`config.mk`:
```
export PLATFORM = ihp-sg13g2
export DESIGN_NAME = approx_et_sweep_ctrl_flat
export DESIGN_NICKNAME = d
export VERILOG_FILES = /design/src/rtl/approx_et_sweep_ctrl_if.sv /design/src/rtl/approx_et_sweep_ctrl.sv /design/src/flat_wrapper.sv
export SDC_FILE = /design/constraint.sdc
export NUM_CORES = 1
export LEC_CHECK = 0
export ABC_AREA = 1
export BUFFER_PORTS_ARGS = -buffer_cell sg13g2_buf_2
export CORE_MARGIN = 25
export CORE_UTILIZATION = 60
export CTS_BUF_LIST = sg13g2_buf_8
export DETAILED_ROUTE_END_ITERATION = 12
export PLACE_DENSITY = 0.93
export SLEW_MARGIN = 20
export SYNTH_ARGS = -nofsm -noshare
export SYNTH_HDL_FRONTEND = slang
export SYNTH_SLANG_ARGS = --single-unit
export TNS_END_PERCENT = 30
```
`constraint.sdc`:
```
create_clock -name clk -period 2.7 [get_ports clk]
set_input_delay 0.27 -clock clk [delete_from_list [all_inputs] [get_ports clk]]
set_output_delay 0.27 -clock clk [all_outputs]
set_load 0.005 [all_outputs]
```
`src/rtl/approx_et_sweep_ctrl_if.sv`:
```
// Handshake/result bundle between an ET-qualification harness and the sweep controller.
// The harness owns the master side and drives both datapath responses back in.
interface approx_et_sweep_ctrl_if #(
  parameter int IN_W  = 6,
  parameter int OUT_W = 4
);
  logic                    start;
  logic                    abort;
  logic [OUT_W-1:0]        et_thr;
  logic [IN_W-1:0]         dut_in;
  logic [OUT_W-1:0]        exact_out;
  logic [OUT_W-1:0]        approx_out;
  logic                    busy;
  logic                    done;
  logic                    pass;
  logic [OUT_W-1:0]        max_err;
  logic [IN_W:0]           viol_cnt;
  logic [IN_W+OUT_W-1:0]   err_sum;

  modport master (
    output start, abort, et_thr, exact_out, approx_out,
    input  dut_in, busy, done, pass, max_err, viol_cnt, err_sum
  );

  modport slave (
    input  start, abort, et_thr, exact_out, approx_out,
    output dut_in, busy, done, pass, max_err, viol_cnt, err_sum
  );
endinterface

```
`src/rtl/approx_et_sweep_ctrl.sv`:
```
// Exhaustive error-threshold sweep: drives every input vector into an exact/approximate
// datapath pair, accumulates worst-case error, violation count and error sum, reports pass.
module approx_et_sweep_ctrl #(
  parameter int IN_W  = 6,
  parameter int OUT_W = 4,
  parameter int LAT   = 0
) (
  input logic                   clk,
  input logic                   rst_n,
  approx_et_sweep_ctrl_if.slave bus
);

  typedef enum logic [1:0] {S_IDLE, S_SWEEP, S_DRAIN, S_DONE} state_e;

  localparam logic [IN_W-1:0] VEC_LAST = '1;
  localparam logic [2:0]      LAT_M1   = 3'(LAT - 1);

  state_e                  state_q, state_d;
  logic [IN_W-1:0]         vec_q, vec_d;
  logic [2:0]              drn_q, drn_d;
  logic [OUT_W-1:0]        thr_q, thr_d;
  logic [OUT_W-1:0]        max_q, max_d;
  logic [IN_W:0]           viol_q, viol_d;
  logic [IN_W+OUT_W-1:0]   sum_q, sum_d;
  logic                    pass_q, pass_d;

  logic                    busy, go, kill, cmp_vld, upd;
  logic signed [OUT_W:0]   diff;
  logic [OUT_W:0]          mag;
  logic [OUT_W-1:0]        err;

  assign busy = (state_q == S_SWEEP) || (state_q == S_DRAIN);
  assign go   = (state_q == S_IDLE) && bus.start && !bus.abort;
  assign kill = busy && bus.abort;

  // One extra bit keeps the difference signed so 0 vs 15 yields 15, not a wrapped value.
  assign diff = signed'({1'b0, bus.exact_out}) - signed'({1'b0, bus.approx_out});
  assign mag  = diff[OUT_W] ? unsigned'(-diff) : unsigned'(diff);
  assign err  = mag[OUT_W-1:0];
  assign upd  = cmp_vld && !kill;

  // Compare-valid tracks each issued vector until its response settles LAT cycles later.
  generate
    if (LAT == 0) begin : g_nopipe
      assign cmp_vld = (state_q == S_SWEEP);
    end else begin : g_pipe
      logic [LAT:1] vld_pipe_q;
      always_ff @(posedge clk or negedge rst_n) begin
        if (!rst_n) begin
          vld_pipe_q <= '0;
        end else if (kill) begin
          vld_pipe_q <= '0;
        end else begin
          vld_pipe_q[1] <= (state_q == S_SWEEP);
          for (int i = 2; i <= LAT; i++) vld_pipe_q[i] <= vld_pipe_q[i-1];
        end
      end
      assign cmp_vld = vld_pipe_q[LAT];
    end
  endgenerate

  always_comb begin
    state_d = state_q;
    vec_d   = vec_q;
    drn_d   = '0;
    thr_d   = thr_q;
    max_d   = max_q;
    viol_d  = viol_q;
    sum_d   = sum_q;
    pass_d  = pass_q;

    if (upd) begin
      if (err > max_q) max_d = err;
      if (err > thr_q) viol_d = viol_q + (IN_W+1)'(1);
      sum_d = sum_q + (IN_W+OUT_W)'(err);
    end

    case (state_q)
      S_IDLE: begin
        if (go) begin
          state_d = S_SWEEP;
          vec_d   = '0;
          thr_d   = bus.et_thr;
          max_d   = '0;
          viol_d  = '0;
          sum_d   = '0;
          pass_d  = 1'b0;
        end
      end
      S_SWEEP: begin
        if (bus.abort) begin
          state_d = S_IDLE;
          vec_d   = '0;
          pass_d  = 1'b0;
        end else if (vec_q == VEC_LAST) begin
          state_d = (LAT > 0) ? S_DRAIN : S_DONE;
        end else begin
          vec_d = vec_q + IN_W'(1);
        end
      end
      S_DRAIN: begin
        if (bus.abort) begin
          state_d = S_IDLE;
          vec_d   = '0;
          pass_d  = 1'b0;
        end else if (drn_q == LAT_M1) begin
          state_d = S_DONE;
        end else begin
          drn_d = drn_q + 3'd1;
        end
      end
      S_DONE: begin
        state_d = S_IDLE;
        vec_d   = '0;
      end
      default: state_d = S_IDLE;
    endcase

    // The final compare retires on the same edge that enters DONE, so use its next value.
    if (state_d == S_DONE) pass_d = (viol_d == '0);
  end

  always_ff @(posedge clk or negedge rst_n) begin
    if (!rst_n) begin
      state_q <= S_IDLE;
      vec_q   <= '0;
      drn_q   <= '0;
      thr_q   <= '0;
      max_q   <= '0;
      viol_q  <= '0;
      sum_q   <= '0;
      pass_q  <= 1'b0;
    end else begin
      state_q <= state_d;
      vec_q   <= vec_d;
      drn_q   <= drn_d;
      thr_q   <= thr_d;
      max_q   <= max_d;
      viol_q  <= viol_d;
      sum_q   <= sum_d;
      pass_q  <= pass_d;
    end
  end

  assign bus.dut_in   = busy ? vec_q : '0;
  assign bus.busy     = busy;
  assign bus.done     = (state_q == S_DONE);
  assign bus.pass     = pass_q;
  assign bus.max_err  = max_q;
  assign bus.viol_cnt = viol_q;
  assign bus.err_sum  = sum_q;

endmodule

```
`src/flat_wrapper.sv`:
```
// flat-port wrapper written by rule: the top's interface ports become plain ports
module approx_et_sweep_ctrl_flat 
#(
  parameter int IN_W  = 6,
  parameter int OUT_W = 4,
  parameter int LAT   = 0
)
  (clk, rst_n, bus_start, bus_abort, bus_et_thr, bus_exact_out, bus_approx_out, bus_dut_in, bus_busy, bus_done, bus_pass, bus_max_err, bus_viol_cnt, bus_err_sum);
  approx_et_sweep_ctrl_if #(.IN_W(IN_W), .OUT_W(OUT_W)) bus_i ();
  input logic clk;
  input logic rst_n;
  input wire logic [$bits(bus_i.start)-1:0] bus_start;
  input wire logic [$bits(bus_i.abort)-1:0] bus_abort;
  input wire logic [$bits(bus_i.et_thr)-1:0] bus_et_thr;
  input wire logic [$bits(bus_i.exact_out)-1:0] bus_exact_out;
  input wire logic [$bits(bus_i.approx_out)-1:0] bus_approx_out;
  output wire logic [$bits(bus_i.dut_in)-1:0] bus_dut_in;
  output wire logic [$bits(bus_i.busy)-1:0] bus_busy;
  output wire logic [$bits(bus_i.done)-1:0] bus_done;
  output wire logic [$bits(bus_i.pass)-1:0] bus_pass;
  output wire logic [$bits(bus_i.max_err)-1:0] bus_max_err;
  output wire logic [$bits(bus_i.viol_cnt)-1:0] bus_viol_cnt;
  output wire logic [$bits(bus_i.err_sum)-1:0] bus_err_sum;
  assign bus_i.start = bus_start;
  assign bus_i.abort = bus_abort;
  assign bus_i.et_thr = bus_et_thr;
  assign bus_i.exact_out = bus_exact_out;
  assign bus_i.approx_out = bus_approx_out;
  assign bus_dut_in = bus_i.dut_in;
  assign bus_busy = bus_i.busy;
  assign bus_done = bus_i.done;
  assign bus_pass = bus_i.pass;
  assign bus_max_err = bus_i.max_err;
  assign bus_viol_cnt = bus_i.viol_cnt;
  assign bus_err_sum = bus_i.err_sum;
  approx_et_sweep_ctrl #(.IN_W(IN_W), .OUT_W(OUT_W), .LAT(LAT)) u_core (.clk(clk), .rst_n(rst_n), .bus(bus_i));
endmodule
```
`ihp-sg13g2_excerpts/config.mk`:
```
# Excerpt of ihp-sg13g2/config.mk
# A value set with ?= is a default, which the design's own settings replace.
export DONT_USE_CELLS += \
sg13g2_lgcp_1 \
sg13g2_sighold \
sg13g2_slgcp_1 \
sg13g2_dfrbp_2
export IO_PLACER_V ?= Metal2
export IO_PLACER_H ?= Metal3
export CORE_MARGIN ?= 17.5
export PLACE_DENSITY ?= 0.65
export MIN_ROUTING_LAYER    ?= Metal2
export MAX_ROUTING_LAYER    ?= Metal5
```
`ihp-sg13g2_excerpts/tech.lef`:
```
# Excerpt of ihp-sg13g2/lef/sg13g2_tech.lef
LAYER Metal2
  TYPE ROUTING ;
  DIRECTION VERTICAL ;
  PITCH 0.48 ;
  WIDTH 0.20 ;
END Metal2
LAYER Metal3
  TYPE ROUTING ;
  DIRECTION HORIZONTAL ;
  PITCH 0.42 ;
  WIDTH 0.20 ;
END Metal3
LAYER Metal4
  TYPE ROUTING ;
  DIRECTION VERTICAL ;
  PITCH 0.48 ;
  WIDTH 0.20 ;
END Metal4
LAYER Metal5
  TYPE ROUTING ;
  DIRECTION HORIZONTAL ;
  PITCH 0.42 ;
  WIDTH 0.20 ;
END Metal5
# Excerpt of ihp-sg13g2/lef/sg13g2_stdcell.lef
SITE CoreSite
  CLASS CORE ;
  SIZE 0.48 BY 3.78 ;
END CoreSite
```
`ihp-sg13g2_excerpts/setRC.tcl`:
```
# Excerpt of ihp-sg13g2/setRC.tcl
# kohm/um and pF/um, for estimates until the routed wires are extracted.
set_layer_rc -layer Metal2 -resistance 2.53519E-03 -capacitance 1.69121E-04
set_layer_rc -layer Metal3 -resistance 1.54329E-03 -capacitance 1.82832E-04
set_layer_rc -layer Metal4 -resistance 6.31424E-04 -capacitance 1.66454E-04
set_layer_rc -layer Metal5 -resistance 6.84051E-04 -capacitance 8.57431E-05
set_wire_rc -signal -resistance 2.07259E-03 -capacitance 1.73072E-04
set_wire_rc -clock -resistance 2.48603E-03 -capacitance 1.44812E-04
```
`ihp-sg13g2_excerpts/cells.lib`:
```
/* An excerpt, not the whole library; the values are those that the flow read. Cells: for some kinds
   of gate, the type with the most total area after synthesis of run 1. Some cells of the worst
   setup path after synthesis of run 1 are included. Some of that path's arcs have their delay
   table, in full. Further tables are examples, with their first few index points only. Other cells,
   attributes and tables are omitted. */
/* ihp-sg13g2/lib/sg13g2_stdcell_typ_1p20V_25C.lib */
library (sg13g2_stdcell_typ_1p20V_25C) {
  delay_model : table_lookup;
  capacitive_load_unit (1,pf);
  leakage_power_unit : "1pW";
  time_unit : "1ns";
  voltage_unit : "1V";
  input_threshold_pct_fall : 50;
  input_threshold_pct_rise : 50;
  nom_temperature : 25;
  nom_voltage : 1.2;
  output_threshold_pct_fall : 50;
  output_threshold_pct_rise : 50;
  slew_lower_threshold_pct_fall : 20;
  slew_lower_threshold_pct_rise : 20;
  slew_upper_threshold_pct_fall : 80;
  slew_upper_threshold_pct_rise : 80;
  operating_conditions (sg13g2_stdcell_typ_1p20V_25C) {
    process : 1;
    temperature : 25;
    voltage : 1.2;
  }
  lu_table_template (TIMING_DELAY_7x7ds1) {
    variable_1 : input_net_transition;
    variable_2 : total_output_net_capacitance;
  }
  power_lut_template (passive_POWER_7x1ds1) {
    variable_1 : input_transition_time;
  }
  cell (sg13g2_dfrbpq_1) {
    area : 48.9888;
    cell_leakage_power : 510.516;
    pin (Q) {
      direction : "output";
      function : "IQ";
    }
    pin (CLK) {
      direction : "input";
      capacitance : 0.00276968;
      internal_power () {
        rise_power (passive_POWER_7x1ds1) {
          index_1 ("0.0186, 0.0966");
          values ( \
            "0.0110468, 0.0106605" \
          );
        }
      }
    }
    pin (D) {
      direction : "input";
      capacitance : 0.00141962;
    }
    pin (RESET_B) {
      direction : "input";
      capacitance : 0.00508666;
    }
    ff (IQ,IQN) {
      clear : "RESET_B'";
      clocked_on : "CLK";
      next_state : "D";
    }
  }
  cell (sg13g2_inv_1) {
    area : 5.4432;
    cell_leakage_power : 63.0032;
    pin (Y) {
      direction : "output";
      function : "!(A)";
    }
    pin (A) {
      direction : "input";
      capacitance : 0.00286745;
    }
  }
  cell (sg13g2_nand2_1) {
    area : 7.2576;
    cell_leakage_power : 81.2456;
    pin (Y) {
      direction : "output";
      function : "!(A*B)";
    }
    pin (A) {
      direction : "input";
      capacitance : 0.00288593;
    }
    pin (B) {
      direction : "input";
      capacitance : 0.00297812;
    }
  }
  cell (sg13g2_nand2b_2) {
    area : 14.5152;
    pin (Y) {
      direction : "output";
      function : "!(!A_N*B)";
      timing () {
        related_pin : "B";
        timing_sense : negative_unate;
        timing_type : combinational;
        cell_rise (TIMING_DELAY_7x7ds1) {
          index_1 ("0.0186, 0.0966, 0.174, 0.3294, 0.6408, 1.263, 2.5074");
          index_2 ("0.001, 0.0468, 0.078, 0.1296, 0.216, 0.36, 0.6");
          values ( \
            "0.0202435, 0.0865096, 0.129812, 0.201265, 0.320846, 0.520404, 0.852267", \
            "0.0386663, 0.129232, 0.174052, 0.245891, 0.36561, 0.564777, 0.897035", \
            "0.0476274, 0.162803, 0.213004, 0.287592, 0.407751, 0.60722, 0.939566", \
            "0.0583071, 0.215122, 0.278341, 0.36516, 0.493253, 0.695358, 1.02753", \
            "0.0696699, 0.29076, 0.37596, 0.489502, 0.644076, 0.865425, 1.2064", \
            "0.0788589, 0.387043, 0.50979, 0.664964, 0.869806, 1.14435, 1.532", \
            "0.0788599, 0.503476, 0.67855, 0.903463, 1.19085, 1.56368, 2.05773" \
          );
        }
      }
    }
    pin (A_N) {
      direction : "input";
      capacitance : 0.00219968;
    }
    pin (B) {
      direction : "input";
      capacitance : 0.00561566;
    }
  }
  cell (sg13g2_nor2_1) {
    area : 7.2576;
    cell_leakage_power : 82.9235;
    pin (Y) {
      direction : "output";
      function : "!(A+B)";
    }
    pin (A) {
      direction : "input";
      capacitance : 0.00304068;
    }
    pin (B) {
      direction : "input";
      capacitance : 0.00291906;
    }
  }
  cell (sg13g2_nor2_2) {
    area : 10.8864;
    pin (Y) {
      direction : "output";
      function : "!(A+B)";
      timing () {
        related_pin : "B";
        timing_sense : negative_unate;
        timing_type : combinational;
        cell_rise (TIMING_DELAY_7x7ds1) {
          index_1 ("0.0186, 0.0966, 0.174, 0.3294, 0.6408, 1.263, 2.5074");
          index_2 ("0.001, 0.0234, 0.039, 0.0648, 0.108, 0.18, 0.3");
          values ( \
            "0.0310609, 0.0993172, 0.144975, 0.219761, 0.344584, 0.552478, 0.899323", \
            "0.0515849, 0.133242, 0.179925, 0.255235, 0.380412, 0.588677, 0.935714", \
            "0.062146, 0.161613, 0.212425, 0.289809, 0.415365, 0.623506, 0.970105", \
            "0.0767924, 0.204997, 0.266687, 0.354271, 0.486423, 0.696637, 1.04305", \
            "0.0960221, 0.26652, 0.346924, 0.456857, 0.612191, 0.839146, 1.19266", \
            "0.121341, 0.34647, 0.454533, 0.599503, 0.797765, 1.07213, 1.46405", \
            "0.153764, 0.45101, 0.594452, 0.790402, 1.05603, 1.41106, 1.90204" \
          );
        }
      }
    }
    pin (A) {
      direction : "input";
      capacitance : 0.00580332;
    }
    pin (B) {
      direction : "input";
      capacitance : 0.00560432;
    }
  }
  cell (sg13g2_o21ai_1) {
    area : 9.072;
    cell_leakage_power : 126.64;
    pin (Y) {
      direction : "output";
      function : "!((A1+A2)*B1)";
    }
    pin (A1) {
      direction : "input";
      capacitance : 0.00337155;
    }
    pin (A2) {
      direction : "input";
      capacitance : 0.0033406;
    }
    pin (B1) {
      direction : "input";
      capacitance : 0.00320963;
    }
  }
  cell (sg13g2_xnor2_1) {
    area : 14.5152;
    pin (Y) {
      direction : "output";
      function : "!(A^B)";
      timing () {
        related_pin : "A";
        timing_sense : non_unate;
        timing_type : combinational;
        cell_rise (TIMING_DELAY_7x7ds1) {
          index_1 ("0.0186, 0.0966, 0.174, 0.3294, 0.6408, 1.263, 2.5074");
          index_2 ("0.001, 0.0234, 0.039, 0.0648, 0.108, 0.18, 0.3");
          values ( \
            "0.0543961, 0.186415, 0.276347, 0.425112, 0.673708, 1.0878, 1.77715", \
            "0.0819378, 0.218583, 0.308879, 0.457737, 0.706543, 1.12047, 1.81123", \
            "0.0990472, 0.246367, 0.337443, 0.486359, 0.735361, 1.15033, 1.8393", \
            "0.12188, 0.295512, 0.392438, 0.544284, 0.793939, 1.20834, 1.89846", \
            "0.150674, 0.374493, 0.486539, 0.652652, 0.911142, 1.32857, 2.01918", \
            "0.186094, 0.487448, 0.627663, 0.825129, 1.11529, 1.55645, 2.25615", \
            "0.232454, 0.638056, 0.827124, 1.08221, 1.43543, 1.94333, 2.70026" \
          );
        }
      }
    }
    pin (A) {
      direction : "input";
      capacitance : 0.00562179;
    }
    pin (B) {
      direction : "input";
      capacitance : 0.00508831;
    }
  }
}
```
**After elaboration in Yosys (flattened, before gate mapping)**

Cells that the tools add are included.

- Register bits after elaboration: 37
- Bits in latches: 0
- RAM bits: 0
- ROM bits: 0
- Input bits: 16
- Output and inout port bits: 30
- Word-level logic and storage cells: 72
- Memories kept: 0

- Add/subtract/negate cells: 6
- $mul: 0
- Div/mod/pow operators: 0
- $lt $le $gt $ge: 2
- Equal/unequal tests: 11
- Shifts and indexed selects: 0
- Mux-type cells: 31
- Bitwise logic cells: 0
- Reductions and logical operators: 14

Operator list:

| kind | count |
|---|---|
| $mux W10 | 3 |
| $mux W6 | 5 |
| $mux W7 | 4 |
| $pmux W6 S4 | 1 |
| $mux W4 | 5 |
| $add A10 B4 Y10 | 1 |
| $mux W2 | 5 |
| $mux W3 | 3 |
| $gt A4 B4 Y1 | 2 |
| $pmux W2 S4 | 1 |
| $add A7 B1 Y7 const B | 1 |
| $logic_not A7 Y1 | 1 |
| $add A6 B1 Y6 const B | 1 |
| $eq A2 B2 Y1 const B | 3 |
| $eq A6 B6 Y1 const B | 1 |
| $reduce_and A3 Y1 | 2 |
| $sub A4 B4 Y5 | 1 |
| $logic_and A1 B1 Y1 | 4 |
| $neg A4 Y4 | 1 |
| $add A3 B1 Y3 const B | 1 |
| $eq A3 B3 Y1 const B | 1 |
| $mux W1 | 3 |
| $ne A3 B1 Y1 const B | 1 |
| $ne A3 B2 Y1 const B | 1 |
| 11 further kinds | 12 |

**Logic depth before layout (Yosys ltp)**

Gate-level depths: netlist of run 1.

- Word-level depth: 10
- Depth in mapped cells: 23
- Gate-level depth less buffers: 23

**Worst setup path before layout of run 1**

OpenSTA, ideal clock, no wires.

- Path kind: input port to flip-flop
- From: in bus_exact_out[2]
- To: reg u_core.pass_q (netlist: u_core.bus.pass)
- Library setup time: 120 ps
- Arrival time: 1636 ps
- Required time: 2580 ps
- Setup slack: 944 ps
- Stages on the path: 17
- Buffers on the path: 0
- Cell sequence: xnor2_1 nor2b_1 nor2_1 nand3_1 nand2_2 nor2_2 a21oi_1 nor2_2 nand2_2 nand2_2 nand4_1 nor2_2 nand3_1 nand2b_2 nand3_1 nand2_1 nand2_1

- Word-level cells in the longest chain between the ends: 10

Ends and longest elaborated chain:

| what | line | text |
|---|---|---|
| start: declaration | flat_wrapper.sv:15 | `input wire logic [$bits(bus_i.exact_out)-1:0] bus_exact_out;` |
| $sub A4 B4 Y5 * | approx_et_sweep_ctrl.sv:37 | `assign diff = signed'({1'b0, bus.exact_out}) - signed'({1'b0, bus.approx_out});` |
| $neg A4 Y4 | approx_et_sweep_ctrl.sv:38 | `assign mag = diff[OUT_W] ? unsigned'(-diff) : unsigned'(diff);` |
| $mux W4 * | approx_et_sweep_ctrl.sv:38 |  |
| $gt A4 B4 Y1 * | approx_et_sweep_ctrl.sv:74 | `if (err > thr_q) viol_d = viol_q + (IN_W+1)'(1);` |
| $mux W7 * | approx_et_sweep_ctrl.sv:74 |  |
| $mux W7 * | approx_et_sweep_ctrl.sv:72 | `if (upd) begin` |
| $mux W7 | approx_et_sweep_ctrl.sv:80 | `if (go) begin` |
| $mux W7 * | approx_et_sweep_ctrl.sv:78 | `case (state_q)` |
| $logic_not A7 Y1 * | approx_et_sweep_ctrl.sv:120 | `if (state_d == S_DONE) pass_d = (viol_d == '0);` |
| $mux W1 * | approx_et_sweep_ctrl.sv:120 |  |
| end signal: assignment | approx_et_sweep_ctrl.sv:141 | `pass_q <= pass_d;` |
| end: declaration | approx_et_sweep_ctrl.sv:25 | `logic pass_q, pass_d;` |

Every way passes the cells marked *; elsewhere a longest branch is shown, timed or not.
A chain may end at the register's enable or synchronous reset.

**Worst setup path in the final report of run 1**

- From: in bus_exact_out[2]
- To: reg u_core.pass_q (netlist: u_core.bus.pass)

- Word-level cells in the longest chain between the ends: 10

Ends and longest elaborated chain:

| what | line | text |
|---|---|---|
| $sub A4 B4 Y5 * | approx_et_sweep_ctrl.sv:37 |  |
| $neg A4 Y4 | approx_et_sweep_ctrl.sv:38 |  |
| $mux W4 * | approx_et_sweep_ctrl.sv:38 |  |
| $gt A4 B4 Y1 * | approx_et_sweep_ctrl.sv:74 |  |
| $mux W7 * | approx_et_sweep_ctrl.sv:74 |  |
| $mux W7 * | approx_et_sweep_ctrl.sv:72 |  |
| $mux W7 | approx_et_sweep_ctrl.sv:80 |  |
| $mux W7 * | approx_et_sweep_ctrl.sv:78 |  |
| net u_core.viol_d[5] | approx_et_sweep_ctrl.sv:23 | `logic [IN_W:0] viol_q, viol_d;` |
| $logic_not A7 Y1 * | approx_et_sweep_ctrl.sv:120 |  |
| $mux W1 * | approx_et_sweep_ctrl.sv:120 |  |

Mark *: on every way through the listed nets, which the timed path passes. The rest lies on a longest branch.

**The excerpt's cells in the synthesized netlist of run 1**

Instances and area:

| cell type | count | area (um2) |
|---|---|---|
| dfrbpq_1 | 37 | 1812.6 |
| nand2_1 | 45 | 326.6 |
| nor2_1 | 38 | 275.8 |
| inv_1 | 49 | 266.7 |
| o21ai_1 | 17 | 154.2 |
| xnor2_1 | 9 | 130.6 |
| nor2_2 | 7 | 76.2 |
| nand2b_2 | 1 | 14.5 |
| types not in the excerpt (18) | 85 | 854.5 |
| total | 288 | 3911.7 |

**Cell delays on the worst setup path before layout of run 1**

OpenSTA, ideal clock, no wires.

- Path kind: input port to flip-flop
- Arrival at the input port: 0.2700 ns

Arc by arc:

| cell type | pins | edges | input slew (ns) | fanout | output load (pF) | cell delay (ns) |
|---|---|---|---|---|---|---|
| xnor2_1 | A -> Y | fall -> rise | 0.0000 | 4 | 0.0141 | 0.1246 |
| nor2b_1 | B_N -> Y | rise -> rise | 0.1442 | 1 | 0.0030 | 0.1304 |
| nor2_1 | B -> Y | rise -> fall | 0.0492 | 2 | 0.0059 | 0.0437 |
| nand3_1 | A -> Y | fall -> rise | 0.0382 | 1 | 0.0057 | 0.0459 |
| nand2_2 | A -> Y | rise -> fall | 0.0466 | 1 | 0.0055 | 0.0458 |
| nor2_2 | B -> Y | fall -> rise | 0.0340 | 6 | 0.0183 | 0.0899 |
| a21oi_1 | A1 -> Y | rise -> fall | 0.0948 | 1 | 0.0058 | 0.0912 |
| nor2_2 | A -> Y | fall -> rise | 0.0704 | 1 | 0.0060 | 0.0708 |
| nand2_2 | B -> Y | rise -> fall | 0.0473 | 2 | 0.0083 | 0.0591 |
| nand2_2 | A -> Y | fall -> rise | 0.0412 | 4 | 0.0117 | 0.0430 |
| nand4_1 | A -> Y | rise -> fall | 0.0415 | 4 | 0.0144 | 0.1729 |
| nor2_2 | B -> Y | fall -> rise | 0.1932 | 3 | 0.0116 | 0.1128 |
| nand3_1 | A -> Y | rise -> fall | 0.0941 | 2 | 0.0084 | 0.1171 |
| nand2b_2 | B -> Y | fall -> rise | 0.1024 | 1 | 0.0031 | 0.0436 |
| nand3_1 | B -> Y | rise -> fall | 0.0334 | 2 | 0.0057 | 0.0868 |
| nand2_1 | B -> Y | fall -> rise | 0.0737 | 1 | 0.0029 | 0.0512 |
| nand2_1 | A -> Y | rise -> fall | 0.0366 | 1 | 0.0014 | 0.0373 |

- Arrival time: 1.6359 ns
- Required time: 2.5797 ns
- Setup slack: 0.9438 ns

==> results of run 1 <==
-- worst max-delay path by stage --
stage | from | endpoint
after floorplan | bus_exact_out[2] | u_core.bus.pass
after global placement | bus_exact_out[2] | u_core.bus.pass
after detailed placement | bus_exact_out[1] | u_core.bus.pass
after CTS | bus_exact_out[1] | u_core.bus.pass
after global routing | bus_exact_out[0] | u_core.bus.pass
final | bus_exact_out[2] | u_core.bus.pass
-- worst register-to-register path: stages, from the launching register on --
cell	delay (ps)
dfrbpq_1	240
inv_1	90
nor3_2	100
buf_1	200
a21oi_1	140
nor2_2	80
nand2_2	70
nand2_2	50
nand4_1	220
nor2_2	160
nand3_1	160
nand2_1	70
nor2_2	50
nor2_2	60
nand2_1	50
nand2_1	30
-- metal layers --
layer	GRT usage	wire length, um
Metal5	0	0
Metal4	0.00236	236
Metal3	0.0891	2920
Metal2	0.166	4270
-- registers in the layout, indices dropped and copies added (netlist names) --
name,count
u_core.bus.viol_cnt,7
u_core.drn_q,3
u_core.state_q,2
u_core.bus.max_err,4
u_core.bus.err_sum,10
u_core.bus.pass,1
u_core.vec_q,6
u_core.thr_q,4
-- power by group --
group	switching [W]	internal, W
logic	0.000147	0.000119
clock network	0.000149	0.000248
registers	0.0000411	0.000844
total	0.000337	0.00121
-- layout make-up --
| class | instances | area share |
|---|---|---|
| flip-flops and latches | 37 | 0.395 |
| repair buffers | 55 | 0.105 |
| inverters | 50 | 0.0597 |
| clock inverters | 3 | 0.00356 |
| multi-input cells | 198 | 0.391 |
| clock buffers | 9 | 0.0462 |
-- metrics by stage --
stage	instances	util	worst slack (ps)	power, W
after floorplan	288	-	944	0.00105
after global placement	340	0.720	702	0.00114
after detailed placement	340	0.720	545	0.00116
after CTS	352	0.758	729	0.00156
after global routing	352	0.758	464	0.00162
final	352	0.758	708	0.00155
-- kinds of logic after synthesis --
group | synth area share
compound gates | 0.0923
flops | 0.463
simple gates | 0.320
xor+xnor | 0.0334
buf+inv | 0.0775
mux | 0.0139
-- Yosys cell counts (all sizes together), types with 3 or more instances --
cell type,count,area share
xnor2,9,0.033
nand3,15,0.035
nor3,11,0.029
inv,50,0.070
nand2b,9,0.022
buf,3,0.0074
nand4,3,0.0083
nor2b,8,0.019
nor2,45,0.090
nand2,54,0.11
dfrbpq,37,0.46
mux2,3,0.014
a21oi,17,0.041
a22oi,3,0.0083
o21ai,17,0.039
==> flow_metrics.py, run 1 <==
metrics = {
    "logic_synthesis": {
        "netlist_area_um2": 3910,
        "ys_seq_elements": 37,
        "seq_area_frac_synth": 0.463,
        "synth.distinct_cells": 26,
        "yosysWarnings": 1,
        "yosys_most_used_dff": "dfrbpq_1",
        "synth_area_per_cell_um2": 13.6,
        "syn_inst": 288,
        "syn-num-nets": 304,
    },
    "timing": {
        "drv_slew": 0,
        "finalHoldViolCount": 0,
        "relSlewSlack": 0.849,
        "period_minus_slack_ps": 1990,
        "timing.final.crit_share": 0.738,
        "fmax_mhz": 502,
        "clock_skew_ps": 3.23,
        "drv_fanout": 0,
        "fin_setup_tns_ps": 0,
        "grt_setup_unrepaired": "no",
        "holdWs_ps": 289,
        "tightest_slew_ps": 378,
        "setup_viol": 0,
    },
    "drt": {
        "initialDrtViolationCount": 110,
        "antenna_left": 0,
        "dr.pass1.iters": 4,
        "wl_per_cell_um": 21.1,
        "drc": 0,
        "routed_via_density": 5.52,
        "wl_um": 7430,
        "vias": 1943,
    },
    "finish": {
        "drive_gt1_frac": 0.213,
        "fill_cells": 295,
        "final_area_um2": 4590,
        "layout_common_cells": "52 x inv_1, 45 x nand2_1, 45 x buf_2",
        "register_area_um2": 1810,
        "finalNetCount": 367,
        "area_delta_synth_final_pct": 17.4,
        "diodes": 0,
        "final_common_cell": "inv_1",
        "multi_input_area_um2": 1800,
    },
    "critical_path": {
        "worstSetupStartpointType": "input port",
        "cpPeakStageDelay_ps": 220,
        "crit_top_cell": "nor2_2",
        "critPathTopFamily": "simple AND/OR/NAND/NOR gates",
        "r2r-start": "u_core.state_q[0]",
        "crit_fanout": 6,
        "r2r_end": "u_core.bus.pass",
        "critPathArrivalTime_ps": 2050,
        "reg2reg_slack_ps": 830,
        "cp_num_buf_inv": 1,
        "reg2reg_depth": 15,
        "crit_required_ps": 2750,
        "path_depth": 19,
        "slowest_stage": "nand4_1",
        "worstPathCellList": "buf_2 > xnor2_1 > nor2b_1 > nor2_1 > nand3_1 > nand2_2 > nor2_2 > a21oi_1 > nor2_2 > nand2_2 > nand2_2 > nand4_1 > nor2_2 > nand3_1 > nand2_1 > nor2_2 > nor2_2 > nand2_1 > nand2_1",
        "worst-setup-path-type": "input port to flip-flop",
        "worstSetupEndpointType": "flip-flop",
    },
    "die": {
        "num_io_pins": 46,
        "core_area_um2": 6060,
        "fp-row-count": 20,
        "die_w_um": 131,
        "die-area_um2": 17100,
        "taps": 0,
        "start_util": 0.646,
        "die-height_um": 131,
    },
    "clock_tree": {
        "post_cts_resized": 0,
        "cts.clk_slew.worst_paths_ps": 30,
        "clk_latency_ps": 170,
        "hold_buffers": 0,
        "cts_buffer_depth": 2,
        "h-tree-depth": 3,
        "root_buffer": "buf_8",
        "cts_setup_buffers": 0,
        "cts_buffers": 9,
        "cts_tree": "built",
        "cts_sinks": 37,
    },
    "global_route": {
        "grt_max_degree": 9,
        "antenna_found_initial": 0,
        "grt_pass1_wl_um": 12100,
        "grtUsageTotal": 0.0621,
        "grt_pass1_vias": 1911,
        "gr-total-overflow": 0,
    },
    "place": {
        "place_hpwl_um": 5960,
        "place_area_um2": 4360,
        "gp_congestion": 0.475,
        "io_buffers": 45,
    },
    "worst_hold_path": {
        "hold_path.class": "input port to asynchronous set/reset pin",
    },
    "pwr": {
        "peakVddDrop_uv": 7100,
        "powerDensity_nw_per_um2": 337,
        "p_leak_nw": 117,
    },
    "job": {
        "drv_cap": 0,
    },
    "run_status": {
        "status": "completed",
    },
}
Power figures use the tool's default switching activity.
==> run 2: changes to the inputs <==
Settings changed: CORE_UTILIZATION 60 to 52, PLACE_DENSITY 0.93 to 0.86.
Clock period 2.7 ns to 1.6 ns, I/O delays scaled along.
==> run 2 against run 1 <==
Compared with the run above: non-clock buffer count grew 45; register-to-register slack lost 790 ps; largest power group unchanged; the flow now finishes with violations (setup timing); final area increased by 12%; clock skew grew 0.73 ps.
==> flow_metrics.py, run 2 (synthesized netlist as in run 1, its figures left out) <==
metrics = {
    "finish": {
        "area_delta_synth_final_pct": 31.7,
        "largest_reg_flops": 10,
        "final-instance-count-excl-fill": 397,
        "layout_common_cells": "51 x buf_1, 47 x inv_1, 43 x buf_2",
        "drive_gt1_frac": 0.264,
        "finalNetCount": 412,
        "diodes": 0,
        "final_common_cell": "buf_1",
        "fin_util": 0.721,
        "fill_cells": 317,
    },
    "die": {
        "start_util": 0.547,
        "die_w_um": 137,
        "die-height_um": 137,
        "core_area_um2": 7150,
        "num_io_pins": 46,
        "fp-row-count": 22,
        "die-area_um2": 18700,
        "taps": 0,
    },
    "drt": {
        "dr.pass1.iters": 4,
        "wl_per_cell_um": 19.7,
        "wl_um": 7820,
        "dr_wl_metal4_um": 287,
        "antenna_left": 0,
        "wl_metal3_um": 3000,
        "vias": 2092,
        "wl_metal2_um": 4530,
        "drc": 0,
        "routed_via_density": 5.27,
        "initialDrtViolationCount": 123,
    },
    "critical_path": {
        "crit_fanout": 4,
        "slowest_stage": "o21ai_1",
        "critPathArrivalTime_ps": 1750,
        "r2r_end": "u_core.bus.pass",
        "worst-setup-path-type": "input port to flip-flop",
        "worstSetupStartpointType": "input port",
        "worstSetupEndpointType": "flip-flop",
        "crit_required_ps": 1650,
        "r2r-start": "u_core.state_q[0]",
        "reg2reg_slack_ps": 40,
        "cpPeakStageDelay_ps": 100,
        "crit_top_cell": "nand2_2",
        "reg2reg_depth": 18,
    },
    "timing": {
        "finalHoldViolCount": 0,
        "drv_slew": 0,
        "drv_fanout": 0,
        "setup_viol": 5,
        "final.setup.worst_slack_ps": -93.0,
        "relSlewSlack": 0.890,
        "tightest_slew_ps": 275,
        "clock_skew_ps": 3.97,
        "grt_setup_unrepaired": "yes",
        "timing.final.crit_share": 1.06,
        "fmax_mhz": 591,
        "period_minus_slack_ps": 1690,
    },
    "global_route": {
        "antenna_found_initial": 0,
        "grt_pass1_vias": 2097,
        "grt_max_degree": 9,
        "grt_pass1_wl_um": 12300,
        "gr-total-overflow": 0,
        "grtUsageTotal": 0.0595,
    },
    "run_status": {
        "violations": "setup timing",
        "status": "finished, violations left",
    },
    "pwr": {
        "powerDensity_nw_per_um2": 524,
        "peakVddDrop_uv": 4450,
        "p_leak_nw": 165,
    },
    "clock_tree": {
        "cts.clk_slew.worst_paths_ps": 30,
        "cts_buffer_depth": 2,
        "root_buffer": "buf_8",
        "cts_tree": "built",
        "clk_latency_ps": 170,
        "h-tree-depth": 3,
        "cts_sinks": 37,
        "cts_buffers": 9,
        "hold_buffers": 0,
    },
    "worst_hold_path": {
        "min_path_cells": 3,
        "min_to": "u_core.thr_q[2]",
        "hold_start": "bus_et_thr[2]",
        "hold_path.class": "input port to flip-flop",
    },
    "place": {
        "gp_congestion": 0.495,
        "place_hpwl_um": 6030,
        "dp.cells": 372,
        "io_buffers": 45,
    },
    "job": {
        "drv_cap": 0,
    },
}
==> run 2: cell count changes in the layout (fill, tap and decap cells not counted), sizes merged <==
cell  previous run  this run
buf             64       109
==> run 2: worst max-delay path by stage <==
stage	from	endpoint	slack, ps
2_1_floorplan	bus_approx_out[2]	u_core.bus.pass	-40
3_3_place_gp	bus_approx_out[0]	u_core.bus.pass	-150
3_5_place_dp	bus_approx_out[2]	u_core.bus.pass	-270
4_1_cts	bus_approx_out[1]	u_core.bus.pass	-30
5_1_grt	bus_approx_out[2]	u_core.bus.pass	-210
6_report	bus_approx_out[1]	u_core.bus.pass	-90
==> run 2: what timing repair did <==
item,CTS,global route
setup endpoints to repair,4,15
pin swaps,17,15
setup buffers,12,2
gates resized for setup,16,18
==> run 2: power by group <==
part	internal, W	switching [W]
Combinational	0.000263	0.000285
Clock	0.000418	0.000241
Sequential	0.00142	0.0000693
Total	0.00210	0.000595
==> run 2: area by class of cell <==
type / count / area, um^2 / area share
clock inverters: 3 / 16.3 / 0.00317
inverters: 50 / 294 / 0.0571
clock buffers: 9 / 212 / 0.0412
flip-flops and latches: 37 / 1810 / 0.352
multi-input cells: 198 / 1880 / 0.365
repair buffers: 100 / 936 / 0.182
==> run 2: through the flow <==
step	cell area (um^2)	hold slack [ps]	setup slack (ps)	setup TNS [ps]	power, W
after floorplan	3920	244	-42.8	-42.8	0.00177
after global placement	4620	256	-152	-628	0.00197
after detailed placement	4620	270	-269	-1830	0.00199
after CTS	5040	169	-26.5	-68.9	0.00268
after global routing	5150	187	-212	-1370	0.00284
final	5150	178	-93.0	-236	0.00270
==> run 2: metal layers <==
metal / GRT usage / share of wire / vias to the layer above
Metal2: 0.162 / 0.58 / 883
Metal1: - / - / 1152
Metal3: 0.0832 / 0.38 / 57
Metal5: 0 / 0 / -
Metal4: 0.00227 / 0.037 / 0
==> run 2: critical path: cells and delay by family <==
kind / cells / cell delay, ps
AOI/OAI and AO/OA: 2 / 170
buffers and inverters: 6 / 400
and+or+nand+nor: 18 / 1010
==> run 3: changes to the inputs <==
--- a/config.mk
+++ b/config.mk
@@ -13,4 +13,5 @@
 export DETAILED_ROUTE_END_ITERATION = 12
 export PLACE_DENSITY = 0.86
+export SETUP_SLACK_MARGIN = 0.5
 export SLEW_MARGIN = 20
 export SYNTH_ARGS = -nofsm -noshare
==> constraint.sdc (replaced) <==
create_clock -name clk -period 1.6 [get_ports clk]
set_input_delay 0.16 -clock clk [delete_from_list [all_inputs] [get_ports clk]]
set_output_delay 0.16 -clock clk [all_outputs]
set_load 0.05 [all_outputs]
==> run 3 against run 2 <==
Compared with the run above: the flow still finishes with violations (setup timing); non-clock buffer count is 8 higher; combinational power grew 34%; clock power up 0.9%; routed wire length grew 3.7%; die area did not move; clock skew is 1.2 ps lower; sequential share of layout area is 0.91 points lower; final cell count is 2.0% higher; critical path type unchanged; hold slack gained 9.9 ps; first-iteration DRC count rose by 47%; highest routed layer unchanged; critical path depth fell by 7; final area increased by 2.6%.
==> flow_metrics.py, run 3 (synthesized netlist as in run 1, its figures left out) <==
metrics = {
    "clock_tree": {
        "clk_latency_ps": 170,
        "cts_tree": "built",
        "cts_buffer_depth": 2,
        "root_buffer": "buf_8",
        "cts_buffers": 9,
        "h-tree-depth": 3,
        "cts.clk_slew.worst_paths_ps": 30,
        "cts_sinks": 37,
        "hold_buffers": 0,
    },
    "pwr": {
        "powerDensity_nw_per_um2": 547,
        "p_clk_frac": 0.230,
        "p_switching_w": 0.000771,
        "power.sequential.fraction": 0.516,
        "finalPower_w": 0.00289,
        "peakVddDrop_uv": 4470,
        "p_sw_frac": 0.267,
        "p_leak_nw": 154,
        "comb_power_share": 0.254,
        "internal_power_w": 0.00212,
    },
    "global_route": {
        "grt_pass1_wl_um": 12800,
        "grt_pass1_vias": 2084,
        "gr-total-overflow": 0,
        "grtUsageTotal": 0.0619,
        "antenna_found_initial": 0,
        "grt_max_degree": 9,
    },
    "finish": {
        "drive_gt1_frac": 0.294,
        "final_common_cell": "buf_1",
        "finalNetCount": 420,
        "area_delta_synth_final_pct": 35.2,
        "final-instance-count-excl-fill": 405,
        "largest_reg_flops": 10,
        "fill_cells": 337,
        "layout_common_cells": "55 x buf_1, 45 x inv_1, 40 x buf_2",
        "fin_util": 0.740,
        "diodes": 0,
    },
    "place": {
        "gp_congestion": 0.485,
        "pre_cts_slack_ps": -234,
        "dp.cells": 377,
        "place_hpwl_um": 6040,
        "io_buffers": 45,
    },
    "critical_path": {
        "r2r_end": "u_core.bus.viol_cnt[5]",
        "crit_path_end": "u_core.bus.viol_cnt[5]",
        "path_depth": 19,
        "worstSetupStartpointType": "input port",
        "reg2reg_depth": 15,
        "worstPathCellList": "buf_8 > xnor2_1 > buf_1 > buf_1 > xnor2_1 > xnor2_1 > nand2_1 > nand2_2 > nand2_2 > nand2_2 > nand4_1 > buf_4 > nor2_2 > nand2_2 > inv_2 > nor2_2 > nor2_2 > buf_1 > buf_1",
        "reg2reg_slack_ps": 10,
        "cpPeakStageDelay_ps": 160,
        "worst-setup-path-type": "input port to flip-flop",
        "r2r-start": "u_core.state_q[0]",
        "crit_required_ps": 1650,
        "slowest_stage": "xnor2_1",
        "worstSetupEndpointType": "flip-flop",
        "cp-startpoint": "bus_exact_out[2]",
        "critPathArrivalTime_ps": 1730,
        "crit_fanout": 4,
        "critPathTopFamily": "simple AND/OR/NAND/NOR gates",
        "cp_num_buf_inv": 7,
    },
    "timing": {
        "drv_slew": 0,
        "clock_skew_ps": 2.79,
        "setup_viol": 5,
        "fmax_mhz": 598,
        "drv_fanout": 0,
        "grt_setup_unrepaired": "yes",
        "final.setup.worst_slack_ps": -71.3,
        "tightest_slew_ps": 327,
        "relSlewSlack": 0.870,
        "holdWs_ps": 188,
        "period_minus_slack_ps": 1670,
        "finalHoldViolCount": 0,
        "timing.final.crit_share": 1.04,
    },
    "drt": {
        "wl_um": 8110,
        "vias": 2137,
        "drc": 0,
        "routed_via_density": 5.28,
        "wl_metal2_um": 4930,
        "antenna_left": 0,
        "initialDrtViolationCount": 181,
        "wl_per_cell_um": 20.0,
        "dr.pass1.iters": 4,
        "wl_metal3_um": 2910,
        "dr_wl_metal4_um": 274,
    },
    "job": {
        "drv_cap": 0,
    },
    "die": {
        "taps": 0,
        "die-area_um2": 18700,
        "fp-row-count": 22,
        "die_w_um": 137,
        "die-height_um": 137,
        "core_area_um2": 7150,
        "start_util": 0.547,
        "num_io_pins": 46,
    },
    "worst_hold_path": {
        "hold_path.class": "input port to flip-flop",
        "hold_start": "bus_et_thr[1]",
    },
    "run_status": {
        "status": "finished, violations left",
        "violations": "setup timing",
    },
}
## run 3: cell count changes in the layout (fill, tap and decap cells not counted), sizes merged
| cell | delta |
|---|---|
| buf | +8 |
## run 3: how the worst min path moves through the flow
| stage | to | slack (ps) | cells after the start |
|---|---|---|---|
| 5_1_grt | u_core.thr_q[1] | 170 | 2 |
| 6_report | u_core.thr_q[1] | 190 | 2 |
| 4_1_cts | u_core.thr_q[2] | 180 | 3 |
| 3_3_place_gp | u_core.drn_q[0] | 260 | 1 |
| 3_5_place_dp | u_core.drn_q[0] | 280 | 1 |
| 2_1_floorplan | u_core.drn_q[0] | 240 | 1 |
## run 3: stage by stage
stage               setup TNS [ps]  instance area, um^2
finish                        -178                 5290
global route                 -1150                 5290
CTS                              0                 5150
detailed placement           -1230                 4680
global placement              -553                 4680
floorplan                    -56.6                 3950
## run 3: layer usage
metal	vias up	GRT usage	share of wire
Metal1	1169	-	-
Metal3	61	0.0824	0.36
Metal2	907	0.176	0.61
Metal4	0	0.00101	0.034
Metal5	-	0	0
## run 3: final cells by class
| type | count | area, um^2 | area share |
|---|---|---|---|
| Clock inverter | 3 | 16.3 | 0.00309 |
| Clock buffer | 9 | 212 | 0.0402 |
| Inverter | 50 | 290 | 0.0549 |
| Timing Repair Buffer | 108 | 1050 | 0.198 |
| Multi-Input combinational cell | 198 | 1910 | 0.361 |
| Sequential cell | 37 | 1810 | 0.343 |
## run 3: what timing repair did
action / 4_1_cts / 5_1_grt
pin swaps: 25 / 11
setup buffers: 13 / 3
resized for setup: 22 / 25
cloned: 0 / 0
setup endpoints to repair: 33 / 34
## run 3: power groups by stage
stage	combinational, W	clock [W]	sequential, W
after floorplan	0.000307	0	0.00164
after global placement	0.000649	0	0.00150
after detailed placement	0.000665	0	0.00150
after CTS	0.000710	0.000675	0.00149
after global routing	0.000799	0.000714	0.00151
final	0.000735	0.000664	0.00149
## run 3: worst register-to-register path, stage delays in order (launching register included)
cell and delay (ps):
dfrbpq_1 180, inv_1 40, nor3_2 160, buf_2 160
nand2_1 80, or2_1 130, nand2_2 60, nand4_1 90
buf_4 110, nor2_2 80, nand2_2 70, inv_2 50
nor2_2 40, nor2_2 80, buf_1 90, buf_1 70
